This design was run with a modified .lib file in place of the original IHP SG13G2 PDK's. Gate delays, capacitances and power were changed (see the excerpt below), so these are not the results of the original IHP SG13G2. The PDK's .lef, .gds and wire RC files are unchanged.

--- config.mk ---
export PLATFORM = ihp-sg13g2
export DESIGN_NAME = mem_port_arbiter_flat
export DESIGN_NICKNAME = d
export VERILOG_FILES = /design/src/rtl/mem_port_arbiter_pkg.sv /design/src/rtl/mem_port_arbiter_if.sv /design/src/rtl/mem_port_arbiter_arb_rr2.sv /design/src/rtl/mem_port_arbiter.sv /design/src/flat_wrapper.sv
export SDC_FILE = /design/constraint.sdc
export NUM_CORES = 1
export LEC_CHECK = 0
export BUFFER_PORTS_ARGS = -buffer_cell sg13g2_buf_2
export CAP_MARGIN = 20
export CORE_MARGIN = 24
export CORE_UTILIZATION = 40
export CTS_BUF_LIST = sg13g2_buf_16
export DETAILED_ROUTE_END_ITERATION = 10
export GPL_TIMING_DRIVEN = 0
export LIB_FILES = /design/modified/sg13g2_stdcell_typ_1p20V_25C.lib
export PLACE_DENSITY = 0.69
export SYNTH_ARGS = -nofsm -noshare
export SYNTH_HDL_FRONTEND = slang
export SYNTH_SLANG_ARGS = --single-unit
--- constraint.sdc ---
create_clock -name clk -period 2.8 [get_ports clk]
set_input_delay 0.14 -clock clk [delete_from_list [all_inputs] [get_ports clk]]
set_output_delay 0.14 -clock clk [all_outputs]
set_load 0.02 [all_outputs]
--- src/rtl/mem_port_arbiter_pkg.sv ---
// Shared types and constants for the memory port arbiter.
//   state_t : arbiter FSM states (IDLE, BUSY, RESP)
//   PORT_I  : grant / sel value for the instruction fetch port
//   PORT_D  : grant / sel value for the load/store port
package mem_arb_pkg;

  typedef enum logic [1:0] {
    IDLE = 2'd0,
    BUSY = 2'd1,
    RESP = 2'd2
  } state_t;

  localparam logic PORT_I = 1'b0;
  localparam logic PORT_D = 1'b1;

endpackage

--- src/rtl/mem_port_arbiter_if.sv ---
// Bundle of every requester-side and memory-side signal of the arbiter.
//
// Handshake semantics (one rule for both requester ports):
//   A requester raises <x>_req together with its address (and for port D the
//   we/wdata fields) and holds all of them until it sees <x>_ack. <x>_ack is a
//   single-cycle pulse and <x>_rdata is valid in that cycle. The requester
//   drops <x>_req in the cycle after the ack; a req still high once the
//   arbiter is back in IDLE starts a new transaction. On the memory side
//   mem_req is high for the whole transaction and the memory answers with a
//   single mem_ack cycle carrying mem_rdata; mem_ack while mem_req is low is
//   ignored.
//
// Modports:
//   slave  : the arbiter (consumes requests, drives acks and the memory side)
//   master : the environment (requesters plus memory model)
interface mem_port_arbiter_if #(
  parameter int unsigned ADDR_W = 32,
  parameter int unsigned DATA_W = 32
);

  logic              i_req;
  logic [ADDR_W-1:0] i_addr;
  logic              i_ack;
  logic [DATA_W-1:0] i_rdata;

  logic              d_req;
  logic              d_we;
  logic [ADDR_W-1:0] d_addr;
  logic [DATA_W-1:0] d_wdata;
  logic              d_ack;
  logic [DATA_W-1:0] d_rdata;

  logic              sel;
  logic              mem_req;
  logic              mem_we;
  logic [ADDR_W-1:0] mem_addr;
  logic [DATA_W-1:0] mem_wdata;
  logic              mem_ack;
  logic [DATA_W-1:0] mem_rdata;

  logic              err;

  modport slave (
    input  i_req, i_addr, d_req, d_we, d_addr, d_wdata, mem_ack, mem_rdata,
    output i_ack, i_rdata, d_ack, d_rdata,
    output sel, mem_req, mem_we, mem_addr, mem_wdata, err
  );

  modport master (
    output i_req, i_addr, d_req, d_we, d_addr, d_wdata, mem_ack, mem_rdata,
    input  i_ack, i_rdata, d_ack, d_rdata,
    input  sel, mem_req, mem_we, mem_addr, mem_wdata, err
  );

endinterface

--- src/rtl/mem_port_arbiter_arb_rr2.sv ---
// Combinational two-way round-robin arbiter.
// Ports:
//   i_req       in  fetch port request
//   d_req       in  load/store port request
//   last        in  port granted most recently (PORT_I / PORT_D)
//   grant_valid out at least one request is present
//   grant       out winning port (PORT_I / PORT_D)
// A lone requester always wins; under contention the port that was not
// served last wins, so the two ports alternate and neither starves.
module arb_rr2
  import mem_arb_pkg::*;
(
  input  logic i_req,
  input  logic d_req,
  input  logic last,
  output logic grant_valid,
  output logic grant
);

  always_comb begin
    grant_valid = i_req | d_req;
    grant       = PORT_I;
    if (i_req && d_req) begin
      grant = ~last;
    end else if (d_req) begin
      grant = PORT_D;
    end
  end

endmodule

--- src/rtl/mem_port_arbiter.sv ---
// Shares one memory port between instruction fetch (port I) and load/store
// (port D). Each access is one memory transaction; the winner gets its read
// data with a one-cycle ack. Round-robin under contention.
//
// Parameters:
//   ADDR_W  : address width (requesters and memory)
//   DATA_W  : data width
//   TIMEOUT : watchdog limit in cycles (2..255), used with MEM_ARB_TIMEOUT_EN
//
// Ports:
//   clk       in  rising-edge clock
//   rst_n     in  asynchronous active-low reset
//   bus       slave modport of mem_port_arbiter_if (requester and memory side)
//   state_dbg out current FSM state
//
// Build option: define MEM_ARB_TIMEOUT_EN to add the BUSY watchdog. When it
// fires the winner is acked with rdata=0 and the sticky err flag is set.
// Without it BUSY waits for mem_ack indefinitely and err is tied low.
//
// Transaction timeline: request seen in IDLE at edge N -> BUSY (mem_req high)
// from N+1 -> mem_ack sampled at edge M -> RESP, ack high during cycle M+1 ->
// IDLE at M+2. sel/mem_addr/mem_we/mem_wdata are latched at the grant and do
// not move until the next grant.
module mem_port_arbiter
  import mem_arb_pkg::*;
#(
  parameter int unsigned ADDR_W  = 32,
  parameter int unsigned DATA_W  = 32,
  parameter int unsigned TIMEOUT = 16
) (
  input  logic                  clk,
  input  logic                  rst_n,
  mem_port_arbiter_if.slave     bus,
  output state_t                state_dbg
);

  if (TIMEOUT < 2 || TIMEOUT > 255) begin : g_timeout_range
    $error("mem_port_arbiter: TIMEOUT must be within 2..255");
  end

  state_t            state_q, state_d;

  logic              grant_valid;
  logic              grant;

  // Control strobes from the FSM to the datapath registers.
  logic              load_grant;   // IDLE -> BUSY: latch winner and its request
  logic              capture;      // BUSY -> RESP on mem_ack
  logic              expire;       // BUSY -> RESP on watchdog
  logic              timeout_hit;

  logic              last_q;
  logic              sel_q;
  logic              we_q;
  logic [ADDR_W-1:0] addr_q;
  logic [DATA_W-1:0] wdata_q;
  logic [DATA_W-1:0] i_rdata_q;
  logic [DATA_W-1:0] d_rdata_q;
  logic              i_ack_q;
  logic              d_ack_q;

  arb_rr2 u_arb (
    .i_req       (bus.i_req),
    .d_req       (bus.d_req),
    .last        (last_q),
    .grant_valid (grant_valid),
    .grant       (grant)
  );

  // FSM state register
  always_ff @(posedge clk or negedge rst_n) begin
    if (!rst_n) begin
      state_q <= IDLE;
    end else begin
      state_q <= state_d;
    end
  end

  // FSM next state and datapath strobes
  always_comb begin
    state_d    = state_q;
    load_grant = 1'b0;
    capture    = 1'b0;
    expire     = 1'b0;
    unique case (state_q)
      IDLE: begin
        if (grant_valid) begin
          state_d    = BUSY;
          load_grant = 1'b1;
        end
      end
      BUSY: begin
        // A real answer wins over a watchdog expiry in the same cycle.
        if (bus.mem_ack) begin
          state_d = RESP;
          capture = 1'b1;
        end else if (timeout_hit) begin
          state_d = RESP;
          expire  = 1'b1;
        end
      end
      RESP: begin
        state_d = IDLE;
      end
      default: begin
        state_d = IDLE;
      end
    endcase
  end

  // Grant latch, read data capture and ack pulses
  always_ff @(posedge clk or negedge rst_n) begin
    if (!rst_n) begin
      last_q    <= PORT_D;
      sel_q     <= PORT_I;
      we_q      <= 1'b0;
      addr_q    <= '0;
      wdata_q   <= '0;
      i_rdata_q <= '0;
      d_rdata_q <= '0;
      i_ack_q   <= 1'b0;
      d_ack_q   <= 1'b0;
    end else begin
      i_ack_q <= 1'b0;
      d_ack_q <= 1'b0;
      if (load_grant) begin
        sel_q  <= grant;
        last_q <= grant;
        if (grant == PORT_D) begin
          addr_q  <= bus.d_addr;
          we_q    <= bus.d_we;
          wdata_q <= bus.d_wdata;
        end else begin
          // Fetches never write; wdata keeps its old value and is unused.
          addr_q <= bus.i_addr;
          we_q   <= 1'b0;
        end
      end
      if (capture || expire) begin
        if (sel_q == PORT_D) begin
          d_rdata_q <= capture ? bus.mem_rdata : '0;
          d_ack_q   <= 1'b1;
        end else begin
          i_rdata_q <= capture ? bus.mem_rdata : '0;
          i_ack_q   <= 1'b1;
        end
      end
    end
  end

`ifdef MEM_ARB_TIMEOUT_EN
  // Counts BUSY cycles without mem_ack; value k means k such cycles have
  // already ended, so hitting TIMEOUT-1 marks the TIMEOUT-th BUSY cycle.
  logic [7:0] wd_q;
  logic       err_q;

  always_ff @(posedge clk or negedge rst_n) begin
    if (!rst_n) begin
      wd_q  <= '0;
      err_q <= 1'b0;
    end else begin
      if (load_grant) begin
        wd_q <= '0;
      end else if (state_q == BUSY && !bus.mem_ack) begin
        wd_q <= wd_q + 8'd1;
      end
      if (expire) begin
        err_q <= 1'b1;
      end
    end
  end

  assign timeout_hit = (wd_q == 8'(TIMEOUT - 1));
  assign bus.err     = err_q;
`else
  assign timeout_hit = 1'b0;
  assign bus.err     = 1'b0;
`endif

  assign bus.sel       = sel_q;
  assign bus.mem_req   = (state_q == BUSY);
  assign bus.mem_we    = we_q;
  assign bus.mem_addr  = addr_q;
  assign bus.mem_wdata = wdata_q;
  assign bus.i_ack     = i_ack_q;
  assign bus.i_rdata   = i_rdata_q;
  assign bus.d_ack     = d_ack_q;
  assign bus.d_rdata   = d_rdata_q;
  assign state_dbg     = state_q;

endmodule
--- src/flat_wrapper.sv ---
// flat-port wrapper written by rule: the top's interface ports become plain ports
module mem_port_arbiter_flat import mem_arb_pkg::*;
#(
  parameter int unsigned ADDR_W  = 32,
  parameter int unsigned DATA_W  = 32,
  parameter int unsigned TIMEOUT = 16
)
  (clk, rst_n, state_dbg, bus_i_req, bus_i_addr, bus_d_req, bus_d_we, bus_d_addr, bus_d_wdata, bus_mem_ack, bus_mem_rdata, bus_i_ack, bus_i_rdata, bus_d_ack, bus_d_rdata, bus_sel, bus_mem_req, bus_mem_we, bus_mem_addr, bus_mem_wdata, bus_err);
  mem_port_arbiter_if #(.ADDR_W(ADDR_W), .DATA_W(DATA_W)) bus_i ();
  input  logic clk;
  input  logic rst_n;
  output state_t state_dbg;
  input wire logic [$bits(bus_i.i_req)-1:0] bus_i_req;
  input wire logic [$bits(bus_i.i_addr)-1:0] bus_i_addr;
  input wire logic [$bits(bus_i.d_req)-1:0] bus_d_req;
  input wire logic [$bits(bus_i.d_we)-1:0] bus_d_we;
  input wire logic [$bits(bus_i.d_addr)-1:0] bus_d_addr;
  input wire logic [$bits(bus_i.d_wdata)-1:0] bus_d_wdata;
  input wire logic [$bits(bus_i.mem_ack)-1:0] bus_mem_ack;
  input wire logic [$bits(bus_i.mem_rdata)-1:0] bus_mem_rdata;
  output wire logic [$bits(bus_i.i_ack)-1:0] bus_i_ack;
  output wire logic [$bits(bus_i.i_rdata)-1:0] bus_i_rdata;
  output wire logic [$bits(bus_i.d_ack)-1:0] bus_d_ack;
  output wire logic [$bits(bus_i.d_rdata)-1:0] bus_d_rdata;
  output wire logic [$bits(bus_i.sel)-1:0] bus_sel;
  output wire logic [$bits(bus_i.mem_req)-1:0] bus_mem_req;
  output wire logic [$bits(bus_i.mem_we)-1:0] bus_mem_we;
  output wire logic [$bits(bus_i.mem_addr)-1:0] bus_mem_addr;
  output wire logic [$bits(bus_i.mem_wdata)-1:0] bus_mem_wdata;
  output wire logic [$bits(bus_i.err)-1:0] bus_err;
  assign bus_i.i_req = bus_i_req;
  assign bus_i.i_addr = bus_i_addr;
  assign bus_i.d_req = bus_d_req;
  assign bus_i.d_we = bus_d_we;
  assign bus_i.d_addr = bus_d_addr;
  assign bus_i.d_wdata = bus_d_wdata;
  assign bus_i.mem_ack = bus_mem_ack;
  assign bus_i.mem_rdata = bus_mem_rdata;
  assign bus_i_ack = bus_i.i_ack;
  assign bus_i_rdata = bus_i.i_rdata;
  assign bus_d_ack = bus_i.d_ack;
  assign bus_d_rdata = bus_i.d_rdata;
  assign bus_sel = bus_i.sel;
  assign bus_mem_req = bus_i.mem_req;
  assign bus_mem_we = bus_i.mem_we;
  assign bus_mem_addr = bus_i.mem_addr;
  assign bus_mem_wdata = bus_i.mem_wdata;
  assign bus_err = bus_i.err;
  mem_port_arbiter #(.ADDR_W(ADDR_W), .DATA_W(DATA_W), .TIMEOUT(TIMEOUT)) u_core (.clk(clk), .rst_n(rst_n), .bus(bus_i), .state_dbg(state_dbg));
endmodule
--- ihp-sg13g2_excerpts/config.mk ---
# From ihp-sg13g2/config.mk (excerpt)
# The design's config.mk overrides what is set with ?=.
export DONT_USE_CELLS += \
sg13g2_lgcp_1 \
sg13g2_sighold \
sg13g2_slgcp_1 \
sg13g2_dfrbp_2
export MIN_ROUTING_LAYER    ?= Metal2
export MAX_ROUTING_LAYER    ?= Metal5
--- ihp-sg13g2_excerpts/tech.lef ---
# From ihp-sg13g2/lef/sg13g2_tech.lef (excerpt)
LAYER Metal2
  TYPE ROUTING ;
  DIRECTION VERTICAL ;
  PITCH 0.48 ;
  WIDTH 0.20 ;
END Metal2
LAYER Metal3
  TYPE ROUTING ;
  DIRECTION HORIZONTAL ;
  PITCH 0.42 ;
  WIDTH 0.20 ;
END Metal3
LAYER Metal4
  TYPE ROUTING ;
  DIRECTION VERTICAL ;
  PITCH 0.48 ;
  WIDTH 0.20 ;
END Metal4
LAYER Metal5
  TYPE ROUTING ;
  DIRECTION HORIZONTAL ;
  PITCH 0.42 ;
  WIDTH 0.20 ;
END Metal5
# From ihp-sg13g2/lef/sg13g2_stdcell.lef (excerpt)
SITE CoreSite
  CLASS CORE ;
  SIZE 0.48 BY 3.78 ;
END CoreSite
--- ihp-sg13g2_excerpts/setRC.tcl ---
# From ihp-sg13g2/setRC.tcl (excerpt)
# kohm/um and pF/um, for estimates until the routed wires are extracted.
set_layer_rc -layer Metal2 -resistance 2.53519E-03 -capacitance 1.69121E-04
set_layer_rc -layer Metal3 -resistance 1.54329E-03 -capacitance 1.82832E-04
set_layer_rc -layer Metal4 -resistance 6.31424E-04 -capacitance 1.66454E-04
set_layer_rc -layer Metal5 -resistance 6.84051E-04 -capacitance 8.57431E-05
set_wire_rc -signal -resistance 2.07259E-03 -capacitance 1.73072E-04
set_wire_rc -clock -resistance 2.48603E-03 -capacitance 1.44812E-04
--- ihp-sg13g2_excerpts/modified/cells.lib ---
/* Modified .lib (not the original IHP SG13G2 values) */
/* An excerpt, not the whole library; the values are the modified ones that the flow read. Cells:
   for some kinds of gate, the type with the most total area after synthesis of run 1. It also
   covers part of the worst setup path after synthesis of run 1. Delay tables are given for some
   arcs of that path, cut to the rows and columns near its slews and loads. Where several tables fit
   an arc's edges, the slowest sets its delay; tables that set no delay on this path are left out.
   The other tables are samples, cut to their first index points. Everything else is left out. */
/* /design/modified/sg13g2_stdcell_typ_1p20V_25C.lib (modified) */
library (sg13g2_stdcell_typ_1p20V_25C) {
  delay_model : table_lookup;
  capacitive_load_unit (1,pf);
  leakage_power_unit : "1pW";
  time_unit : "1ns";
  voltage_unit : "1V";
  nom_voltage : 1.2;
  power_lut_template (POWER_7x7ds1) {
    variable_1 : input_transition_time;
    variable_2 : total_output_net_capacitance;
  }
  lu_table_template (TIMING_DELAY_7x7ds1) {
    variable_1 : input_net_transition;
    variable_2 : total_output_net_capacitance;
  }
  power_lut_template (passive_POWER_7x1ds1) {
    variable_1 : input_transition_time;
  }
  cell (sg13g2_and3_2) {
    area : 12.7008;
    cell_leakage_power : 228.709;
    pin (X) {
      direction : "output";
      function : "(A*B*C)";
      timing () {
        related_pin : "C";
        timing_sense : positive_unate;
        timing_type : combinational;
        cell_rise (TIMING_DELAY_7x7ds1) {
          index_1 ("0.0966, 0.174");
          index_2 ("0.001, 0.0468, 0.078");
          values ( \
            "0.128677, 0.202703, 0.240507", \
            "0.14767, 0.222727, 0.260599" \
          );
        }
      }
    }
    pin (A) {
      direction : "input";
      capacitance : 0.00360179;
    }
    pin (B) {
      direction : "input";
      capacitance : 0.00355878;
    }
    pin (C) {
      direction : "input";
      capacitance : 0.00356425;
    }
  }
  cell (sg13g2_buf_8) {
    area : 23.5872;
    cell_leakage_power : 616.494;
    pin (X) {
      direction : "output";
      function : "A";
      timing () {
        related_pin : "A";
        timing_sense : positive_unate;
        timing_type : combinational;
        cell_rise (TIMING_DELAY_7x7ds1) {
          index_1 ("0.0186, 0.0966");
          index_2 ("0.001, 0.1872");
          values ( \
            "0.0670445, 0.154453", \
            "0.112414, 0.201234" \
          );
        }
      }
    }
    pin (A) {
      direction : "input";
      capacitance : 0.00822315;
    }
  }
  cell (sg13g2_dfrbpq_1) {
    area : 48.9888;
    cell_leakage_power : 377.782;
    pin (Q) {
      direction : "output";
      function : "IQ";
      timing () {
        related_pin : "CLK";
        timing_sense : non_unate;
        timing_type : rising_edge;
        cell_rise (TIMING_DELAY_7x7ds1) {
          index_1 ("0.0186, 0.0966");
          index_2 ("0.001, 0.0234, 0.039");
          values ( \
            "0.184448, 0.261436, 0.312549", \
            "0.228782, 0.306448, 0.357698" \
          );
        }
      }
    }
    pin (CLK) {
      direction : "input";
      capacitance : 0.00276968;
      internal_power () {
        rise_power (passive_POWER_7x1ds1) {
          index_1 ("0.0186, 0.0966");
          values ( \
            "0.0183377, 0.0176964" \
          );
        }
      }
    }
    pin (D) {
      direction : "input";
      capacitance : 0.00141962;
    }
    pin (RESET_B) {
      direction : "input";
      capacitance : 0.00508666;
    }
    ff (IQ,IQN) {
      clear : "RESET_B'";
      clocked_on : "CLK";
      next_state : "D";
    }
  }
  cell (sg13g2_inv_1) {
    area : 5.4432;
    cell_leakage_power : 54.1828;
    pin (Y) {
      direction : "output";
      function : "!(A)";
      timing () {
        related_pin : "A";
        timing_sense : negative_unate;
        timing_type : combinational;
        cell_rise (TIMING_DELAY_7x7ds1) {
          index_1 ("0.0186, 0.0966");
          index_2 ("0.001, 0.0234");
          values ( \
            "0.0150122, 0.0619747", \
            "0.0290784, 0.0929867" \
          );
        }
      }
    }
    pin (A) {
      direction : "input";
      capacitance : 0.00349829;
    }
  }
  cell (sg13g2_mux2_1) {
    area : 18.144;
    cell_leakage_power : 194.608;
    pin (X) {
      direction : "output";
      function : "(!S*A0)+(S*A1)";
      timing () {
        related_pin : "S";
        timing_sense : negative_unate;
        timing_type : combinational;
        when : "(A0 * !A1)";
        cell_fall (TIMING_DELAY_7x7ds1) {
          index_1 ("0.0186, 0.0966, 0.174");
          index_2 ("0.001, 0.0234");
          values ( \
            "0.120588, 0.178075", \
            "0.149633, 0.207057", \
            "0.168141, 0.225463" \
          );
        }
      }
      internal_power () {
        related_pin : "S";
        rise_power (POWER_7x7ds1) {
          index_1 ("0.0186, 0.0966");
          index_2 ("0.001, 0.0234, 0.039");
          values ( \
            "0.00998445, 0.0104031, 0.0104334", \
            "0.00988397, 0.0102814, 0.0103456" \
          );
        }
      }
    }
    pin (A0) {
      direction : "input";
      capacitance : 0.00322544;
    }
    pin (A1) {
      direction : "input";
      capacitance : 0.00334615;
    }
    pin (S) {
      direction : "input";
      capacitance : 0.00585836;
    }
  }
  cell (sg13g2_nand4_1) {
    area : 10.8864;
    cell_leakage_power : 64.1003;
    pin (Y) {
      direction : "output";
      function : "!(A*B*C*D)";
      timing () {
        related_pin : "A";
        timing_sense : negative_unate;
        timing_type : combinational;
        cell_rise (TIMING_DELAY_7x7ds1) {
          index_1 ("0.0186, 0.0966, 0.174");
          index_2 ("0.001, 0.0234");
          values ( \
            "0.0239839, 0.0798621", \
            "0.0462223, 0.117918", \
            "0.057263, 0.148266" \
          );
        }
      }
      internal_power () {
        related_pin : "D";
        rise_power (POWER_7x7ds1) {
          index_1 ("0.0186, 0.0966, 0.174");
          index_2 ("0.001, 0.0234, 0.039");
          values ( \
            "0.00345464, 0.00339915, 0.00339519", \
            "0.00315536, 0.00327601, 0.00320053", \
            "0.00318885, 0.00319362, 0.00323109" \
          );
        }
      }
    }
    pin (A) {
      direction : "input";
      capacitance : 0.00378976;
    }
    pin (B) {
      direction : "input";
      capacitance : 0.00397365;
    }
    pin (C) {
      direction : "input";
      capacitance : 0.00399837;
    }
    pin (D) {
      direction : "input";
      capacitance : 0.00395913;
    }
  }
  cell (sg13g2_nor2_1) {
    area : 7.2576;
    cell_leakage_power : 64.6803;
    pin (Y) {
      direction : "output";
      function : "!(A+B)";
    }
    pin (A) {
      direction : "input";
      capacitance : 0.00361841;
    }
    pin (B) {
      direction : "input";
      capacitance : 0.00347368;
    }
  }
  cell (sg13g2_nor2b_2) {
    area : 12.7008;
    pin (Y) {
      direction : "output";
      function : "!(A+!B_N)";
      timing () {
        related_pin : "B_N";
        timing_sense : positive_unate;
        timing_type : combinational;
        cell_rise (TIMING_DELAY_7x7ds1) {
          index_1 ("0.0186, 0.0966, 0.174, 0.3294");
          index_2 ("0.001, 0.0468");
          values ( \
            "0.0612747, 0.166906", \
            "0.0909355, 0.196659", \
            "0.110627, 0.216969", \
            "0.139539, 0.247128" \
          );
        }
      }
    }
    pin (A) {
      direction : "input";
      capacitance : 0.00674926;
    }
    pin (B_N) {
      direction : "input";
      capacitance : 0.00318976;
    }
  }
  cell (sg13g2_o21ai_1) {
    area : 9.072;
    cell_leakage_power : 69.652;
    pin (Y) {
      direction : "output";
      function : "!((A1+A2)*B1)";
      timing () {
        related_pin : "A1";
        timing_sense : negative_unate;
        timing_type : combinational;
        cell_rise (TIMING_DELAY_7x7ds1) {
          index_1 ("0.0186, 0.0966, 0.174");
          index_2 ("0.001, 0.0234, 0.039");
          values ( \
            "0.0741941, 0.248226, 0.367392", \
            "0.105837, 0.284196, 0.403676", \
            "0.126411, 0.314979, 0.434897" \
          );
        }
      }
    }
    pin (A1) {
      direction : "input";
      capacitance : 0.00404586;
    }
    pin (A2) {
      direction : "input";
      capacitance : 0.00400872;
    }
    pin (B1) {
      direction : "input";
      capacitance : 0.00385156;
    }
  }
  cell (sg13g2_or2_1) {
    area : 9.072;
    cell_leakage_power : 111.448;
    pin (X) {
      direction : "output";
      function : "(A+B)";
      timing () {
        related_pin : "A";
        timing_sense : positive_unate;
        timing_type : combinational;
        cell_rise (TIMING_DELAY_7x7ds1) {
          index_1 ("0.0186, 0.0966, 0.174");
          index_2 ("0.001, 0.0234, 0.039");
          values ( \
            "0.065949, 0.143139, 0.193956", \
            "0.109431, 0.187233, 0.238111", \
            "0.137471, 0.216291, 0.267122" \
          );
        }
      }
    }
    pin (A) {
      direction : "input";
      capacitance : 0.00313531;
    }
    pin (B) {
      direction : "input";
      capacitance : 0.00291734;
    }
  }
  cell (sg13g2_tielo) {
    area : 7.2576;
    cell_leakage_power : 49.7493;
    pin (L_LO) {
      direction : "output";
      function : "0";
    }
  }
}
The following results are with the modified .lib, not the original.
## Use of the excerpt's cells after synthesis of run 1

Cells by type:

| cell | number | total area (µm²) |
|---|---|---|
| dfrbpq_1 | 135 | 6613.5 |
| mux2_1 | 96 | 1741.8 |
| nand4_1 | 64 | 696.7 |
| buf_8 | 16 | 377.4 |
| o21ai_1 | 37 | 335.7 |
| and3_2 | 2 | 25.4 |
| nor2_1 | 2 | 14.5 |
| nor2b_2 | 1 | 12.7 |
| inv_1 | 2 | 10.9 |
| or2_1 | 1 | 9.1 |
| tielo | 1 | 7.3 |
| other types (10) | 67 | 760.2 |
| all cells | 424 | 10605.2 |

## Slew, load and delay along the worst setup path after synthesis of run 1

No wires, ideal clock.

- Kind: register to register
- Launch clock arrival: 0.0000 ns

Arc by arc:

| cell | arc | edge in and out | input transition (ns) | load (pF) | cell delay (ns) | arrival at the output (ns) |
|---|---|---|---|---|---|---|
| dfrbpq_1 | CLK->Q | rise->rise | 0.0000 | 0.0300 | 0.2722 | 0.2722 |
| nor2b_2 | B_N->Y | rise->rise | 0.1526 | 0.0351 | 0.1842 | 0.4564 |
| and3_2 | C->X | rise->rise | 0.1323 | 0.0084 | 0.1494 | 0.6058 |
| buf_8 | A->X | rise->rise | 0.0384 | 0.0428 | 0.0983 | 0.7041 |
| buf_8 | A->X | rise->rise | 0.0424 | 0.0591 | 0.1083 | 0.8124 |
| mux2_1 | S->X | rise->fall | 0.0520 | 0.0014 | 0.1341 | 0.9466 |

- Arrival time: 0.9466 ns
- Data required time: 2.6576 ns
- Setup slack: 1.7110 ns

The following results are with the modified .lib, not the original.
==> results.json, run 1 <==
{
  "place_area_um2": 13450,
  "dpl.hpwl_um": 24050,
  "arrival_ns": 2.34,
  "fin_nets": 1048,
  "period_needed_ns": 2.143,
  "cts_resized": 0,
  "hold_violations": 0,
  "p_switching_mw": 2.862,
  "synth_area_um2": 10610,
  "overflow": 0,
  "cts.sinks": 135,
  "antenna_found_initial": 0,
  "clock_latency_ns": 0.35,
  "yosys.area.top_type": "dfrbpq_1",
  "first_pass_iters": 4,
  "clkTransAtPathRegs_ns": 0.02,
  "slew_headroom": 0.8558,
  "port_buffers": 266,
  "drc": 0,
  "postSynthCellCount": 424,
  "place_congestion": 0.6023,
  "vias": 5655,
  "skew_ns": 0.008256,
  "ant_nets": 0,
  "post_drt_wl_per_cell_um": 36.49,
  "htree_levels": 5,
  "syn_area_per_cell_um2": 25.01,
  "ioPinCount": 270,
  "critPathKind": "register to register",
  "switching_share": 0.1828,
  "peakVddDrop_mv": 8.088,
  "mostFrequentLayoutCell": "buf_2",
  "max_freq_mhz": 466.6,
  "leakagePower_nw": 627.0,
  "grtUsageTotal": 0.09748,
  "grt_pass1_wl_um": 48220,
  "grt_max_degree": 17,
  "hold_path.class": "input pin to register",
  "run_status": "complete, but fails checks",
  "fp.dieH_um": 210.8,
  "yosys-top-cells-area": "dfrbpq_1, mux2_1, nand4_1, buf_8, o21ai_1",
  "die_x_um": 210.8,
  "violations": "fanout limit",
  "drt_iter0_drc": 412,
  "numCtsBuffers": 49,
  "clkPwrFrac": 0.309,
  "rows": 42,
  "busiest_layer": "Metal2",
  "power_frac_comb": 0.252,
  "metal4_usage": 0.004602,
  "maxCapViolations": 0,
  "fin_setup_tns_ns": 0,
  "mostFrequentLayoutCells": "buf_2, dfrbpq_1, dlygate4sd3_1, mux2_1, buf_1",
  "synthToLayoutAreaGrowth_pct": 65.58,
  "postLayoutCellArea_um2": 17560,
  "end_kind": "register",
  "initial_core_util": 0.4105,
  "cts_tree": "built",
  "diodes": 0,
  "drv_slew": 0,
  "seqPwrFrac": 0.439,
  "intPower_mw": 12.80,
  "die_area_um2": 44450,
  "critPathRequiredTime_ns": 3.00,
  "rsz0062_at_grt": "false",
  "tightest_slew_ns": 0.3617,
  "cts_root_buffer": "buf_16",
  "yosysWarnings": 1,
  "powerDensity_nw_per_um2": 891.7,
  "crit_path_max_fanout": 8,
  "drt-total-wl_um": 33540,
  "drive_above_1_share": 0.3863,
  "cts_setup_buffers": 0,
  "metal2_usage": 0.2435,
  "synthDistinctLibCells": 21,
  "taps": 0,
  "grt_pass1_vias": 5932,
  "cp-start-kind": "register",
  "fin_crit_sh": 0.7655,
  "fillers": 1040,
  "vias_per_cell": 6.153,
  "synth_nets": 558,
  "use_metal3": 0.1519,
  "drv_fanout": 1,
  "clock_path_buffers": 3,
  "core_um2": 25830,
  "yosysSeqAreaShare": 0.6236,
  "yosysTopAreaCellShare": 0.6236,
  "setup_violations": 0,
  "ys_ff_latch": 135
}
==> Yosys cell counts, drive strengths merged <==
library cell,count
and2,1
and3,2
buf,43
dfrbpq,135
inv,2
mux2,96
nand2,3
nand2b,2
nand3,34
nand4,64
nor2,2
nor2b,1
o21ai,37
or2,1
tielo,1
==> worst max-delay path, cell delays in order, from the launching register on <==
cell and delay [ns]:
dfrbpq_1 0.24, nor2_1 0.13, buf_4 0.17, buf_1 0.30
buf_8 0.19, buf_1 0.25, nand4_1 0.18, nand3_1 0.08
dlygate4sd3_1 0.45
==> cell families after synthesis <==
group,count (synthesis),synth area share
mux,96,0.1642
buf+inv,45,0.07374
compound gates,37,0.03165
simple gates,110,0.1061
flops,135,0.6236
other cells,1,0.0006843
==> registers in the layout, indices dropped and copies added, names as in the netlist <==
register / flops
u_core.bus.d_rdata: 32
u_core.bus.mem_we: 1
u_core.bus.mem_addr: 32
u_core.bus.i_ack: 1
u_core.last_q: 1
u_core.bus.d_ack: 1
u_core.state_dbg: 2
u_core.bus.mem_wdata: 32
u_core.bus.sel: 1
u_core.bus.i_rdata: 32
==> power groups by stage <==
| stage | Sequential (mW) | Clock [mW] | Combinational [mW] |
|---|---|---|---|
| after floorplan | 7.35 | 0 | 1.42 |
| after global placement | 6.86 | 0 | 3.36 |
| after detailed placement | 6.87 | 0 | 3.50 |
| after CTS | 6.86 | 4.86 | 3.91 |
| after global routing | 6.94 | 4.96 | 4.14 |
| final | 6.87 | 4.84 | 3.95 |
==> repair_timing <==
item | in CTS | in global routing
endpoints found under the hold margin | 123 | 0
hold buffers | 113 | 0
endpoints found under the setup margin | 0 | 0
==> path summary, 6_finish.rpt <==
path,startpoint,cells past startpoint,end,slack (ns)
hold reg to reg,u_core.bus.mem_wdata[31]$_DFFE_PN0P_,1,u_core.bus.mem_wdata[31]$_DFFE_PN0P_,0.34
hold / removal,bus_i_addr[13],3,u_core.bus.mem_addr[13]$_DFFE_PN0P_,0.02
setup / recovery,u_core.state_dbg[1]$_DFFE_PN0P_,8,u_core.bus.mem_addr[0]$_DFFE_PN0P_,0.66
setup reg to reg,u_core.state_dbg[1]$_DFFE_PN0P_,8,u_core.bus.mem_addr[0]$_DFFE_PN0P_,0.66
max in group asynchronous,rst_n,5,u_core.bus.i_rdata[13]$_DFFE_PN0P_,1.72
min in group asynchronous,rst_n,2,u_core.bus.mem_wdata[22]$_DFFE_PN0P_,0.19
==> stage by stage <==
| stage | utilization | power [mW] | setup slack [ns] | cells | hold slack (ns) |
|---|---|---|---|---|---|
| 2_1_floorplan | - | 8.774 | 1.711 | 424 | 0.2238 |
| 3_3_place_gp | 0.5039 | 10.22 | 0.4138 | 690 | 0.3303 |
| 3_5_place_dp | 0.5208 | 10.37 | 1.116 | 750 | 0.3341 |
| 4_1_cts | 0.6797 | 15.63 | 0.6932 | 919 | 0.001840 |
| 5_1_grt | 0.6797 | 16.04 | 0.5015 | 919 | 0.009235 |
| 6_report | 0.6797 | 15.66 | 0.6567 | 919 | 0.02258 |
==> layout make-up <==
cell class,count,area [um^2],share of cell area
multi-input combinational,243,3202,0.1824
clock inverter,7,38.10,0.002170
inverter,2,10.89,0.0006200
timing repair buffer,439,4694,0.2673
buffer,43,771.1,0.04391
clock buffer,49,2223,0.1266
tie,1,7.258,0.0004133
sequential,135,6613,0.3766
==> routing by layer <==
| layer | routed length (um) | part of all wire |
|---|---|---|
| Metal4 | 1378 | 0.041 |
| Metal2 | 17280 | 0.52 |
| Metal3 | 14870 | 0.44 |
| Metal5 | 6 | 0.00018 |
No activity file was read; power rests on OpenSTA's default activity.
==> inputs of run 2 (changes only) <==
--- a/config.mk
+++ b/config.mk
@@ -13,7 +13,7 @@
 export DETAILED_ROUTE_END_ITERATION = 10
 export GPL_TIMING_DRIVEN = 0
 export LIB_FILES = /design/modified/sg13g2_stdcell_typ_1p20V_25C.lib
-export PLACE_DENSITY = 0.69
+export PLACE_DENSITY = 0.72
 export SYNTH_ARGS = -nofsm -noshare
 export SYNTH_HDL_FRONTEND = slang
 export SYNTH_SLANG_ARGS = --single-unit
==> constraint.sdc (replaced) <==
create_clock -name clk -period 1.9 [get_ports clk]
set_input_delay 0.095 -clock clk [delete_from_list [all_inputs] [get_ports clk]]
set_output_delay 0.095 -clock clk [all_outputs]
set_load 0.02 [all_outputs]
The following results are with the modified .lib, not the original.
==> results.json, run 2 (synthesis results as in run 1) <==
{
  "setup_violations": 0,
  "run_status": "complete, but fails checks",
  "htree_levels": 5,
  "wl_metal2_um": 18900,
  "power_mw": 22.84,
  "drt_iter0_drc": 464,
  "crit_slowest_cell": "dlygate4sd3_1",
  "wl_metal4_um": 1889,
  "drv_slew": 0,
  "crit_path_max_fanout": 8,
  "end_kind": "register",
  "port_buffers": 266,
  "vias": 5800,
  "post_drt_wl_per_cell_um": 37.64,
  "rows": 42,
  "crit_family": "buffers and inverters",
  "antenna_found_initial": 0,
  "skew_ns": 0.01285,
  "clkTransAtPathRegs_ns": 0.03,
  "critPathRequiredTime_ns": 2.10,
  "postLayoutCoreUtil": 0.6940,
  "overflow": 0,
  "mostFrequentLayoutCell": "buf_2",
  "clock_latency_ns": 0.35,
  "cp-start-kind": "register",
  "synthToLayoutAreaGrowth_pct": 69.05,
  "fin_setup_tns_ns": 0,
  "drc": 0,
  "critPathKind": "register to register",
  "ant_nets": 0,
  "diodes": 0,
  "max_freq_mhz": 582.3,
  "first_pass_iters": 4,
  "powerDensity_nw_per_um2": 1274,
  "dpl.hpwl_um": 23880,
  "grt_max_degree": 17,
  "hold_violations": 0,
  "cts_setup_buffers": 0,
  "violations": "fanout limit",
  "fillers": 990,
  "drive_above_1_share": 0.3779,
  "tightest_slew_ns": 0.3386,
  "period_needed_ns": 1.717,
  "rsz0062_at_grt": "false",
  "fp.dieH_um": 210.8,
  "cts_tree": "built",
  "cts_root_buffer": "buf_16",
  "grt_pass1_vias": 6218,
  "grtUsageTotal": 0.1050,
  "numCtsBuffers": 49,
  "crit_chain": "nor2_1, buf_4, buf_2, buf_8, nand4_1, dlygate4sd3_1, nand3_1",
  "fin_nets": 1071,
  "hold_ws_ns": 0.1216,
  "crit_buf_inv": 4,
  "arrival_ns": 1.92,
  "place_congestion": 0.6148,
  "initial_core_util": 0.4105,
  "drv_fanout": 1,
  "taps": 0,
  "peakVddDrop_mv": 13.50,
  "die_x_um": 210.8,
  "fin_crit_sh": 0.9039,
  "vias_per_cell": 6.157,
  "core_um2": 25830,
  "clock_path_buffers": 3,
  "maxCapViolations": 0,
  "ioPinCount": 270,
  "slowest_delay_ns": 0.50,
  "die_area_um2": 44450,
  "slew_headroom": 0.8649,
  "leakagePower_nw": 615.9,
  "cts.sinks": 135,
  "hold_path.class": "input pin to register",
  "mostFrequentLayoutCells": "buf_2, dlygate4sd3_1, dfrbpq_1, mux2_1, buf_1",
  "grt_pass1_wl_um": 51520,
  "drt-total-wl_um": 35460,
  "metal3_length_um": 14620
}
run 2: cell types whose count changed in the layout (fill, tap and decap cells not counted):
| cell | delta |
|---|---|
| dlygate4sd3_1 | +22 |
| buf_2 | +1 |
run 2: per-stage QoR:
| step | setup slack, ns | area [um^2] | instances |
|---|---|---|---|
| final | 0.1826 | 17930 | 942 |
| after global routing | 0.09577 | 17930 | 942 |
| after CTS | 0.08975 | 17930 | 942 |
| after detailed placement | 0.2330 | 13460 | 751 |
| after global placement | -0.4382 | 13020 | 690 |
| after floorplan | 0.8110 | 10610 | 424 |
run 2: area by class of cell:
type,count,area [um^2],area share
buffer,43,771.1,0.04301
tie,1,7.258,0.0004048
multi-input combinational,243,3202,0.1786
inverter,2,10.89,0.0006072
sequential,135,6613,0.3689
clock inverter,7,38.10,0.002125
timing repair buffer,462,5062,0.2824
clock buffer,49,2223,0.1240
run 2: worst paths after layout:
check / start / endpoint / slack (ns) / cells past startpoint
max: u_core.state_dbg[1]$_DFFE_PN0P_ / u_core.bus.mem_addr[13]$_DFFE_PN0P_ / 0.18 / 7
min: bus_i_req / u_core.bus.mem_addr[5]$_DFFE_PN0P_ / 0.12 / 4
max reg2reg: u_core.state_dbg[1]$_DFFE_PN0P_ / u_core.bus.mem_addr[13]$_DFFE_PN0P_ / 0.18 / 7
min reg2reg: u_core.bus.d_rdata[14]$_DFFE_PN0P_ / u_core.bus.d_rdata[14]$_DFFE_PN0P_ / 0.34 / 1
max in group asynchronous: rst_n / u_core.bus.d_rdata[18]$_DFFE_PN0P_ / 0.94 / 5
min in group asynchronous: rst_n / u_core.bus.mem_addr[16]$_DFFE_PN0P_ / 0.19 / 2
run 2: where the power goes:
group / total (mW) / switching [mW] / internal (mW)
sequential: 10.1 / 0.543 / 9.59
clock: 7.15 / 1.25 / 5.90
combinational: 5.56 / 2.46 / 3.10
total: 22.8 / 4.25 / 18.6
run 2: timing repair:
| item | CTS | global route |
|---|---|---|
| resized for setup | 0 | 1 |
| hold buffers | 135 | 0 |
| endpoints found under the hold margin | 130 | 0 |
| setup endpoints to repair | 0 | 3 |
run 2: worst register-to-register path, stage delays in order (launching register included):
cell	delay (ns)
dfrbpq_1	0.24
nor2_1	0.15
buf_4	0.18
buf_2	0.21
buf_8	0.15
nand4_1	0.11
dlygate4sd3_1	0.50
nand3_1	0.04
run 2: layer usage:
layer,vias up,part of all wire,GRT usage
Metal1,2715,-,-
Metal5,-,0.0012,0
Metal2,2795,0.53,0.2729
Metal3,286,0.41,0.1526
Metal4,4,0.053,0.008324
==> inputs of run 3 (changes only) <==
--- a/config.mk
+++ b/config.mk
@@ -7,13 +7,16 @@
 export LEC_CHECK = 0
 export BUFFER_PORTS_ARGS = -buffer_cell sg13g2_buf_2
 export CAP_MARGIN = 20
+export CELL_PAD_IN_SITES_DETAIL_PLACEMENT = 0
+export CELL_PAD_IN_SITES_GLOBAL_PLACEMENT = 1
 export CORE_MARGIN = 24
-export CORE_UTILIZATION = 40
+export CORE_UTILIZATION = 36
 export CTS_BUF_LIST = sg13g2_buf_16
+export CTS_CLUSTER_DIAMETER = 50
 export DETAILED_ROUTE_END_ITERATION = 10
 export GPL_TIMING_DRIVEN = 0
 export LIB_FILES = /design/modified/sg13g2_stdcell_typ_1p20V_25C.lib
-export PLACE_DENSITY = 0.72
+export PLACE_DENSITY = 0.78
 export SYNTH_ARGS = -nofsm -noshare
 export SYNTH_HDL_FRONTEND = slang
 export SYNTH_SLANG_ARGS = --single-unit
The following results are with the modified .lib, not the original.
==> results.json, run 3 (synthesis results as in run 1) <==
{
  "powerDensity_nw_per_um2": 1269,
  "slew_headroom": 0.8553,
  "drv_fanout": 1,
  "fp.dieH_um": 219.6,
  "clock_latency_ns": 0.36,
  "cp-start-kind": "register",
  "leakagePower_nw": 750.5,
  "die_x_um": 219.6,
  "diodes": 0,
  "metal3_length_um": 15000,
  "run_status": "complete, but fails checks",
  "clkPwrFrac": 0.313,
  "power_mw": 22.74,
  "critPathKind": "register to register",
  "arrival_ns": 1.89,
  "grt_pass1_vias": 6064,
  "critPathRequiredTime_ns": 2.09,
  "end_kind": "register",
  "drive_above_1_share": 0.3783,
  "crit_path_max_fanout": 8,
  "place_area_um2": 13450,
  "drt_iter0_drc": 359,
  "rsz0062_at_grt": "false",
  "hold_ws_ns": 0.1293,
  "peakVddDrop_mv": 19.94,
  "drt-total-wl_um": 34110,
  "period_needed_ns": 1.696,
  "wl_metal2_um": 17790,
  "grtUsageTotal": 0.09312,
  "first_pass_iters": 4,
  "pre_cts_ws_ns": 0.2284,
  "fin_crit_sh": 0.8927,
  "switching_share": 0.1828,
  "intPower_mw": 18.59,
  "grt_pass1_wl_um": 49580,
  "rows": 44,
  "power_frac_comb": 0.242,
  "htree_levels": 5,
  "violations": "fanout limit",
  "taps": 0,
  "vias": 5595,
  "tightest_slew_ns": 0.3628,
  "dp.cells": 750,
  "mostFrequentLayoutCells": "buf_2, dlygate4sd3_1, dfrbpq_1, mux2_1, buf_1",
  "dpl.hpwl_um": 24700,
  "final_cell_count_no_fill": 941,
  "seqPwrFrac": 0.445,
  "wl_metal4_um": 1256,
  "hold_path.class": "input pin to register",
  "antenna_found_initial": 0,
  "overflow": 0,
  "core_um2": 28500,
  "numCtsBuffers": 49,
  "drc": 0,
  "skew_ns": 0.02770,
  "p_switching_mw": 4.157,
  "setup_slack_ns": 0.2038,
  "initial_core_util": 0.3721,
  "fin_setup_tns_ns": 0,
  "clkTransAtPathRegs_ns": 0.02,
  "place_congestion": 0.6049,
  "ant_nets": 0,
  "max_freq_mhz": 589.6,
  "maxCapViolations": 0,
  "grt_max_degree": 17,
  "mostFrequentLayoutCell": "buf_2",
  "postLayoutCoreUtil": 0.6288,
  "synthToLayoutAreaGrowth_pct": 68.98,
  "cts.sinks": 135,
  "port_buffers": 266,
  "hold_violations": 0,
  "cts_root_buffer": "buf_16",
  "clock_path_buffers": 3,
  "die_area_um2": 48240,
  "fin_nets": 1070,
  "postLayoutCellArea_um2": 17920,
  "post_drt_wl_per_cell_um": 36.25,
  "setup_violations": 0,
  "vias_per_cell": 5.946,
  "reg2reg_slack_ns": 0.20,
  "drv_slew": 0,
  "cts_tree": "built",
  "ioPinCount": 270
}
[run 3: repair_timing]
item                                    4_1_cts  5_1_grt
resized for setup                             0        1
hold buffers                                135        0
endpoints found under the setup margin        0        1
hold endpoints to repair                    130        0
setup buffers                                 0        0
[run 3: power groups by stage]
stage | logic (mW) | clock network [mW] | registers (mW)
2_1_floorplan | 2.10 | 0 | 10.8
3_3_place_gp | 4.97 | 0 | 10.1
3_5_place_dp | 5.18 | 0 | 10.1
4_1_cts | 5.52 | 7.15 | 10.1
5_1_grt | 5.82 | 7.31 | 10.2
6_report | 5.51 | 7.12 | 10.1
[run 3: per-layer routing]
| layer | global-route usage | vias to the layer above | share of wire |
|---|---|---|---|
| Metal3 | 0.1463 | 187 | 0.44 |
| Metal2 | 0.2327 | 2692 | 0.52 |
| Metal5 | 0 | - | 0.0018 |
| Metal4 | 0.002921 | 4 | 0.037 |
| Metal1 | - | 2712 | - |
[run 3: final cells by class]
type	count	area [um^2]
Sequential cell	135	6613
Clock inverter	7	38.10
Multi-Input combinational cell	243	3202
Clock buffer	49	2223
Fill cell	1265	10580
Tie cell	1	7.258
Timing Repair Buffer	461	5055
Inverter	2	10.89
Buffer	43	771.1
[run 3: worst max-delay path: stages (launching register included)]
cell           delay (ns)
dfrbpq_1             0.24
nor2_1               0.14
buf_4                0.17
buf_2                0.20
buf_8                0.15
nand4_1              0.11
dlygate4sd3_1        0.51
nand3_1              0.04
[run 3: final timing paths]
kind / from / endpoint / depth (start not counted)
worst max-delay path: u_core.state_dbg[1]$_DFFE_PN0P_ / u_core.bus.mem_addr[12]$_DFFE_PN0P_ / 7
worst min register to register: u_core.bus.mem_wdata[3]$_DFFE_PN0P_ / u_core.bus.mem_wdata[3]$_DFFE_PN0P_ / 1
worst min-delay path: bus_i_req / u_core.bus.mem_addr[16]$_DFFE_PN0P_ / 4
worst max register to register: u_core.state_dbg[1]$_DFFE_PN0P_ / u_core.bus.mem_addr[12]$_DFFE_PN0P_ / 7
min in group asynchronous: rst_n / u_core.bus.sel$_DFFE_PN0P_ / 2
max in group asynchronous: rst_n / u_core.bus.d_rdata[18]$_DFFE_PN0P_ / 5
